$ cat src/rtl/clock_gen_core_if.sv
// Shared clock bus: system clock copy, lock flag and the ultrasound-period
// time base (strobe + phase) published to every downstream block.
interface clock_bus_if;
  logic       CLK;
  logic       LOCKED;
  logic       STROBE;
  logic [9:0] PHASE;

  modport out_port (output CLK, output LOCKED, output STROBE, output PHASE);
  modport in_port  (input  CLK, input  LOCKED, input  STROBE, input  PHASE);
endinterface

$ cat src/rtl/clock_gen_core.sv
// Clock front end: oscillator pass-through, reset synchronizer, lock counter and
// ultrasound-period phase/strobe generator. Optional macro: CLOCK_FAST_LOCK_EN.
module clock_gen_core #(
  parameter int LOCK_CYCLES = 256,
  parameter int PERIOD_DIV  = 640
) (
  input  logic             MRCC_25P6M,
  input  logic             RST_N,
  output logic             CLK,
  output logic             LOCKED,
  clock_bus_if.out_port    CLOCK_BUS
);

`ifdef CLOCK_FAST_LOCK_EN
  localparam int LockEff = (LOCK_CYCLES < 16) ? LOCK_CYCLES : 16;
`else
  localparam int LockEff = LOCK_CYCLES;
`endif

  localparam logic [15:0] LockTgt  = 16'(LockEff);
  localparam logic [9:0]  PhaseMax = 10'(PERIOD_DIV - 1);

  logic       w_clk;
  logic       r_sync_meta;
  logic       r_rst_sync_n;
  logic [15:0] r_lock_cnt;
  logic       r_locked;
  logic [9:0] r_phase;
  logic       r_strobe;
  logic       w_lock_hit;
  logic       w_wrap;

  assign w_clk = MRCC_25P6M;

  // Async assert, sync release; rst_sync_n goes high on the 2nd edge after RST_N.
  always_ff @(posedge w_clk or negedge RST_N) begin
    if (!RST_N) begin
      r_sync_meta  <= 1'b0;
      r_rst_sync_n <= 1'b0;
    end else begin
      r_sync_meta  <= 1'b1;
      r_rst_sync_n <= r_sync_meta;
    end
  end

  assign w_lock_hit = (r_lock_cnt == LockTgt);
  assign w_wrap     = (r_phase == PhaseMax);

  // Lock counter saturates at the target; LOCKED is sticky until reset.
  always_ff @(posedge w_clk or negedge r_rst_sync_n) begin
    if (!r_rst_sync_n) begin
      r_lock_cnt <= '0;
      r_locked   <= 1'b0;
    end else begin
      if (!w_lock_hit) begin
        r_lock_cnt <= r_lock_cnt + 16'd1;
      end
      if (w_lock_hit) begin
        r_locked <= 1'b1;
      end
    end
  end

  // Strobe fires on the first locked cycle and on every wrap back to phase 0.
  always_ff @(posedge w_clk or negedge r_rst_sync_n) begin
    if (!r_rst_sync_n) begin
      r_phase  <= '0;
      r_strobe <= 1'b0;
    end else begin
      if (r_locked) begin
        r_phase <= w_wrap ? 10'd0 : r_phase + 10'd1;
      end else begin
        r_phase <= '0;
      end
      r_strobe <= (w_lock_hit && !r_locked) || (r_locked && w_wrap);
    end
  end

  assign CLK    = w_clk;
  assign LOCKED = r_locked;

  assign CLOCK_BUS.CLK    = w_clk;
  assign CLOCK_BUS.LOCKED = r_locked;
  assign CLOCK_BUS.STROBE = r_strobe;
  assign CLOCK_BUS.PHASE  = r_phase;

endmodule

$ cat src/flat_wrapper.sv
// flat-port wrapper written by rule: the top's interface ports become plain ports
module clock_gen_core_flat 
#(
  parameter int LOCK_CYCLES = 256,
  parameter int PERIOD_DIV  = 640
)
  (MRCC_25P6M, RST_N, CLK, LOCKED, CLOCK_BUS_CLK, CLOCK_BUS_LOCKED, CLOCK_BUS_STROBE, CLOCK_BUS_PHASE);
  clock_bus_if CLOCK_BUS_i ();
  input  logic MRCC_25P6M;
  input  logic RST_N;
  output logic CLK;
  output logic LOCKED;
  output wire logic [$bits(CLOCK_BUS_i.CLK)-1:0] CLOCK_BUS_CLK;
  output wire logic [$bits(CLOCK_BUS_i.LOCKED)-1:0] CLOCK_BUS_LOCKED;
  output wire logic [$bits(CLOCK_BUS_i.STROBE)-1:0] CLOCK_BUS_STROBE;
  output wire logic [$bits(CLOCK_BUS_i.PHASE)-1:0] CLOCK_BUS_PHASE;
  assign CLOCK_BUS_CLK = CLOCK_BUS_i.CLK;
  assign CLOCK_BUS_LOCKED = CLOCK_BUS_i.LOCKED;
  assign CLOCK_BUS_STROBE = CLOCK_BUS_i.STROBE;
  assign CLOCK_BUS_PHASE = CLOCK_BUS_i.PHASE;
  clock_gen_core #(.LOCK_CYCLES(LOCK_CYCLES), .PERIOD_DIV(PERIOD_DIV)) u_core (.MRCC_25P6M(MRCC_25P6M), .RST_N(RST_N), .CLK(CLK), .LOCKED(LOCKED), .CLOCK_BUS(CLOCK_BUS_i));
endmodule
$ cat config.mk
export PLATFORM = asap7
export DESIGN_NAME = clock_gen_core_flat
export DESIGN_NICKNAME = d
export VERILOG_FILES = /design/src/rtl/clock_gen_core_if.sv /design/src/rtl/clock_gen_core.sv /design/src/flat_wrapper.sv
export SDC_FILE = /design/constraint.sdc
export NUM_CORES = 1
export LEC_CHECK = 0
export BUFFER_PORTS_ARGS = -buffer_cell BUFx2_ASAP7_75t_R
export CAP_MARGIN = 0
export CORE_ASPECT_RATIO = 0.75
export CORE_MARGIN = 1.5
export CORE_UTILIZATION = 45
export CORNER = BC
export CTS_BUF_LIST = BUFx16f_ASAP7_75t_R
export CTS_CLUSTER_SIZE = 28
export DETAILED_ROUTE_END_ITERATION = 7
export PLACE_DENSITY = 0.66
export SYNTH_ARGS = -nofsm -noshare
export SYNTH_HDL_FRONTEND = slang
export SYNTH_SLANG_ARGS = --single-unit
$ cat constraint.sdc
# times in ps, capacitances in fF
create_clock -name MRCC_25P6M -period 220 [get_ports MRCC_25P6M]
set_input_delay 22 -clock MRCC_25P6M [delete_from_list [all_inputs] [get_ports MRCC_25P6M]]
set_output_delay 22 -clock MRCC_25P6M [all_outputs]
set_load 1 [all_outputs]
==> flow_summary.ini, run 1 <==
[yosys]
post-synth-top-count-cell = DFFASRHQNx1
avgSynthCellArea_um2 = 0.167
synth_top_area_share_pct = 57.2
synth_cells = 119
synth_top_area_cell = DFFASRHQNx1
netlist_area_um2 = 19.9
synth_cell_types = 23
netlist_top_cells_count = DFFASRHQNx1 (30), INVx1 (17), XOR2x2 (12)
yosysWarnings = 1
yosysSeqAreaShare_pct = 57.2
netlist_top_cells_area = DFFASRHQNx1 (57%), XOR2x2 (9.7%), INVx1 (3.7%), NAND2x1 (3.5%), AND2x2 (2.6%)
async_flop_share_pct = 100
ys.flop_type = DFFASRHQNx1
yosys_register_bits = 30

[timing]
worstMarginPinSlew_ps = 171
hold_viol_final = 0
drv_slew = 0
finalClockSkew_ps = 2.46
rsz0062_at_grt = no
fin_crit_sh_pct = 92.8
slew_headroom_pct = 46.6
period_needed_ps = 204
fmax_mhz = 4900
fin_setup_tns_ps = 0
setup_viol = 0

[global_routing]
m3_usage_pct = 8.16
grt_max_degree = 29
grt_busiest_layer = M2
m2_usage_pct = 10.6
grt_pass1_wl_um = 558
grt_pass1_vias = 1247
use_m4_pct = 3.02
grtUsageTotal_pct = 4.89
grt_remaining_overflow = 0

[drt]
drc = 0
routedWlPerCell_um = 1.49
drtAntennaViolNets = 0
drt_iter0_drc = 43
vias = 1271
drt_first_pass_iters = 2
wl_um = 331
routed_via_density = 5.73

[cells_and_area]
n_antenna_cell = 0
area_delta_synth_final_pct = 36.0
fin_nets = 183
final_util_pct = 65.7
drive_gt1_share_pct = 36.8

[pwr]
switching_share_pct = 21.1
seq_power_share_pct = 19.0
powerDensity_nw_per_um2 = 24000
p_clk_share_pct = 79.3
comb_power_share_pct = 1.6
ir_drop_v = 0.0106
p_switching_uw = 137
internal_power_uw = 511
leakagePower_uw = 0.0143

[floorplan]
die_h_um = 8.76
core_area_um2 = 41.1
initial_core_util_pct = 48.3
boundaryPins = 17
die_w_um = 10.7
die_area_um2 = 93.4
core.rowCount = 20

[run_status]
status = finished, final reports clean

[critical_path]
critPathLaunchType = register
crit_path_end_kind = register
arrival_ps = 236
criticalPathCategory = register to register
worstPathMaxFanout = 6
reg2reg_depth = 4
crit_required_ps = 252

[placed_design]
dp_hpwl_um = 239
port_buffers = 16
gp_congestion = 0.493

[cts]
clk_pin_slew_ps = 8
clk_latency_ps = 45
tritoncts = built
cts-resized-gates = 0

[job]
timing.max_cap.violations = 0

[worst_hold_path]
hold_path.class = input port to asynchronous set/reset pin
==> what timing repair did <==
action	4_1_cts	5_1_grt
hold endpoints to repair	2	0
setup buffers	0	0
hold buffers	3	0
==> metrics by stage <==
| step | setup slack, ps | std cells | hold WS, ps | cell area, um^2 | total power [uW] |
|---|---|---|---|---|---|
| floorplan | 10.2 | 149 | 5.10 | 21.2 | 151 |
| global placement | 18.0 | 207 | 15.3 | 23.8 | 152 |
| detailed placement | 15.4 | 207 | 15.4 | 23.8 | 152 |
| CTS | 15.2 | 222 | 2.92 | 27.0 | 651 |
| global route | 10.8 | 222 | 2.51 | 27.0 | 662 |
| finish | 15.8 | 222 | 2.27 | 27.0 | 648 |
==> cell families (layout without fill, tap and decap cells) <==
logic type      Yosys count  after routing  synth area share, %
simple gates             46             46                 22.3
flops                    30             30                 57.2
buf+inv                  21             54                 5.21
xor+xnor                 14             14                 11.3
compound gates            7              7                 3.74
other cells               1             31                0.220
==> power by group through the flow <==
stage | Clock [uW] | Combinational [uW] | Sequential, uW
global placement | 17.5 | 9.16 | 125
floorplan | 17.5 | 8.02 | 125
CTS | 518 | 10.4 | 123
finish | 514 | 10.5 | 123
detailed placement | 17.5 | 9.24 | 125
global route | 528 | 11.5 | 123
==> final timing paths <==
kind | slack [ps] | from | endpoint
worst min register to register | 33 | u_core.r_sync_meta | u_core.r_rst_sync_n
worst max register to register | 16 | u_core.r_lock_cnt[4] | u_core.r_lock_cnt[15]
min in group MRCC_25P6M | 33 | u_core.r_sync_meta | u_core.r_rst_sync_n
max in group asynchronous | 120 | u_core.r_rst_sync_n | u_core.CLOCK_BUS.STROBE
worst min-delay path | 2 | RST_N | u_core.r_sync_meta
worst max-delay path | 16 | u_core.r_lock_cnt[4] | u_core.r_lock_cnt[15]
==> final cells by class <==
type                       count  area (um^2)
sequential                    30         11.4
tie                           31         1.36
clock inverter                 3        0.175
inverter                      17        0.744
fill                         218         14.1
clock buffer                  11         3.03
tap                           40         1.17
multi-input combinational     67         7.42
timing repair buffer          23         1.76
==> sequential cells by signal, summed over array words and instances, names as in the netlist <==
name                     cells
u_core.r_lock_cnt           16
u_core.CLOCK_BUS.PHASE      10
u_core.CLOCK_BUS.LOCKED      1
u_core.CLOCK_BUS.STROBE      1
u_core.r_rst_sync_n          1
u_core.r_sync_meta           1
==> layer usage <==
metal / vias up / share of wire, % / wire length [um]
M5: 0 / 4.2 / 14
M1: 480 / - / -
M3: 72 / 47 / 155
M2: 700 / 40 / 133
M6: 0 / 0 / 0
M7: - / 0 / 0
M4: 19 / 8.5 / 28
==> layout by cell type (no fill, tap or decap) <==
cell	count
OAI21x1	3
XNOR2x2	2
AO21x1	2
BUFx3	6
AND2x2	6
OR4x1	2
AND4x1	3
TIEHIx1	31
OR2x2	4
OR3x4	1
AND5x1	3
OR4x2	3
OR5x1	3
OR2x4	1
AND3x1	5
NOR2x1	1
AOI21x1	1
BUFx16f	9
INVx2	3
NAND2x1	8
OR3x1	6
XOR2x2	12
OA21x2	1
INVx1	17
BUFx2	19
DFFASRHQNx1	30
==> worst max-delay path: stages, from the launching register on <==
cell and delay, ps:
DFFASRHQNx1 53, OR4x1 36, OR4x2 41, OR5x1 36, XOR2x2 25
Note: power is estimated with default switching activity, not from simulation.
==> inputs of run 2 (changes only) <==
- ABC_AREA: default -> 1
- PLACE_DENSITY: 0.66 -> 0.65
==> run 2 against run 1 <==
Effect of this change: critical path depth decreased by 2; non-clock buffer count fell by 5; global-route usage is 0.15 points lower; routed wire length rose by 7.9%; combinational power up 8%; via count up 12%; total power shrank 1.3%; sequential share of layout area down 4.2 points; synthesized area is 17% higher; count of clock-buffer cells in the layout unchanged; critical path type is now register to primary output; largest cell class unchanged.
==> flow_summary.ini, run 2 <==
[timing]
fin_crit_sh_pct = 84.8
rsz0062_at_grt = no
worst_slack_ps = 33.5
setup_viol = 0
slew_headroom_pct = 82.1
drv_slew = 0
hold_viol_final = 0
fin_setup_tns_ps = 0
worstMarginPinSlew_ps = 57.2
period_needed_ps = 186
fmax_mhz = 5360
finalClockSkew_ps = 1.56
hold_slack_ps = 4.03

[floorplan]
die_w_um = 11.3
die_area_um2 = 104
initial_core_util_pct = 47.4
boundaryPins = 17
core.rowCount = 22
core_area_um2 = 49.1
die_h_um = 9.23

[critical_path]
crit_path_end_kind = primary output
criticalPathCategory = register to primary output
timing.rr.start = u_core.r_lock_cnt[3]
startpoint = u_core.CLOCK_BUS.LOCKED
path_cells = INVx1, BUFx2
arrival_ps = 164
cpPeakStageDelay_ps = 62
cpMaxStageDelayCell = DFFASRHQNx1
worstPathMaxFanout = 7
critPathLaunchType = register
crit_required_ps = 198

[cells_and_area]
final_common_cell = TIEHIx1
area_delta_synth_final_pct = 29.0
drive_gt1_share_pct = 25.5
regMostFlops = u_core.r_lock_cnt
fin_nets = 214
largest_reg_flops = 16
layout_common_cells = TIEHIx1 (31), DFFASRHQNx1 (30), INVx1 (28), NOR2x1 (20), BUFx2 (19)
n_antenna_cell = 0
layout.cells.non_filler = 256

[global_routing]
grt_max_degree = 25
grt_remaining_overflow = 0
grt_pass1_vias = 1332
grt_pass1_wl_um = 609
grtUsageTotal_pct = 4.75

[yosys]
async_flop_share_pct = 100
yosysSeqAreaShare_pct = 48.9
synth_cell_types = 21
avgSynthCellArea_um2 = 0.150
netlist_top_cells_count = DFFASRHQNx1 (30), INVx1 (26), NOR2x1 (20)
netlist_area_um2 = 23.3
ys.flop_type = DFFASRHQNx1
yosysWarnings = 1
netlist_top_cells_area = DFFASRHQNx1 (49%), NOR2x1 (7.5%), NAND2x1 (5.6%), INVx1 (4.9%), AOI21x1 (4.5%)
synth_top_area_cell = DFFASRHQNx1
synth_top_area_share_pct = 48.9
yosys_register_bits = 30
synth_cells = 155
post-synth-top-count-cell = DFFASRHQNx1

[drt]
drt_iter0_drc = 16
wl_um = 357
routedWlPerCell_um = 1.39
drc = 0
vias = 1424
drtAntennaViolNets = 0
drt_first_pass_iters = 2
routed_via_density = 5.56

[placed_design]
dp.cells = 242
dp_slack_ps = 58.5
dp_hpwl_um = 279
gp_congestion = 0.529
port_buffers = 16

[cts]
tritoncts = built
clk_latency_ps = 44
clk_pin_slew_ps = 7

[pwr]
leakagePower_uw = 0.0145
powerDensity_nw_per_um2 = 21300
ir_drop_v = 0.0115

[worst_hold_path]
hold_path.class = input port to asynchronous set/reset pin

[job]
timing.max_cap.violations = 0

[run_status]
status = finished, final reports clean
==> run 2: changes by cell type in the layout (fill, tap and decap cells not counted), sizes merged, moves of 4 or more <==
cell	previous run	this run
OR3	7	0
INV	20	31
OR2	5	0
NAND2	8	18
OR4	5	1
NAND3	0	5
NOR3	0	4
AOI21	1	9
NOR2	1	26
BUF	34	29
==> run 2: worst max-delay path: cells and delay by family (launching register included) <==
kind                   cells  cell delay, ps
flip-flops                 1              62
buffers and inverters      2              57
==> run 2: area by class of cell <==
cell class / count / area (um^2)
Clock buffer: 11 / 3.03
Clock inverter: 2 / 0.0875
Fill cell: 229 / 19.1
Inverter: 29 / 1.40
Multi-Input combinational cell: 91 / 10.2
Sequential cell: 30 / 11.4
Tap cell: 44 / 1.28
Tie cell: 31 / 1.36
Timing Repair Buffer: 18 / 1.33
==> run 2: through the flow <==
stage,power (uW),area (um^2),util (%)
after global placement,152,26.8,54.7
after global routing,655,30.0,61.2
after floorplan,151,24.6,-
after CTS,643,30.0,61.2
final,639,30.0,61.2
after detailed placement,153,26.8,54.7
==> run 2: cells by family after synthesis <==
logic type / count (synthesis) / share of synthesized area, %
other: 1 / 0.188
AND/OR/NAND/NOR: 68 / 30.7
buffers and inverters: 33 / 7.27
AO/OA/AOI/OAI: 14 / 6.58
flip-flops: 30 / 48.9
XOR/XNOR: 9 / 6.39
==> run 2: path summary, 6_finish.rpt <==
kind | to | slack [ps] | depth (start not counted)
worst max-delay path | CLOCK_BUS_LOCKED | 34 | 2
worst max register to register | u_core.r_lock_cnt[13] | 58 | 5
worst min-delay path | u_core.r_rst_sync_n | 4 | 4
min in group MRCC_25P6M | u_core.r_rst_sync_n | 32 | 1
worst min register to register | u_core.r_rst_sync_n | 32 | 1
max in group asynchronous | u_core.CLOCK_BUS.PHASE[0] | 137 | 2
==> run 2: metal layers <==
metal | GRT usage, % | wire length [um] | vias to the layer above
M3 | 7.89 | 162 | 69
M4 | 2.47 | 30 | 22
M6 | 0 | 0 | 0
M2 | 11.0 | 152 | 792
M7 | 0 | 0 | -
M5 | 2.34 | 11 | 0
M1 | - | - | 541
==> run 2: report_power, final <==
group	leakage (uW)	switching [uW]	internal, uW	total [uW]
registers	0.00313	0.204	123	123
logic	0.00835	9.51	1.76	11.3
clock network	0.00306	120	384	505
==> run 2: repair_timing <==
| action | CTS | global route |
|---|---|---|
| resized for setup | 0 | 0 |
| hold buffers | 3 | 0 |
| endpoints found under the hold margin | 2 | 0 |
| setup buffers | 0 | 0 |
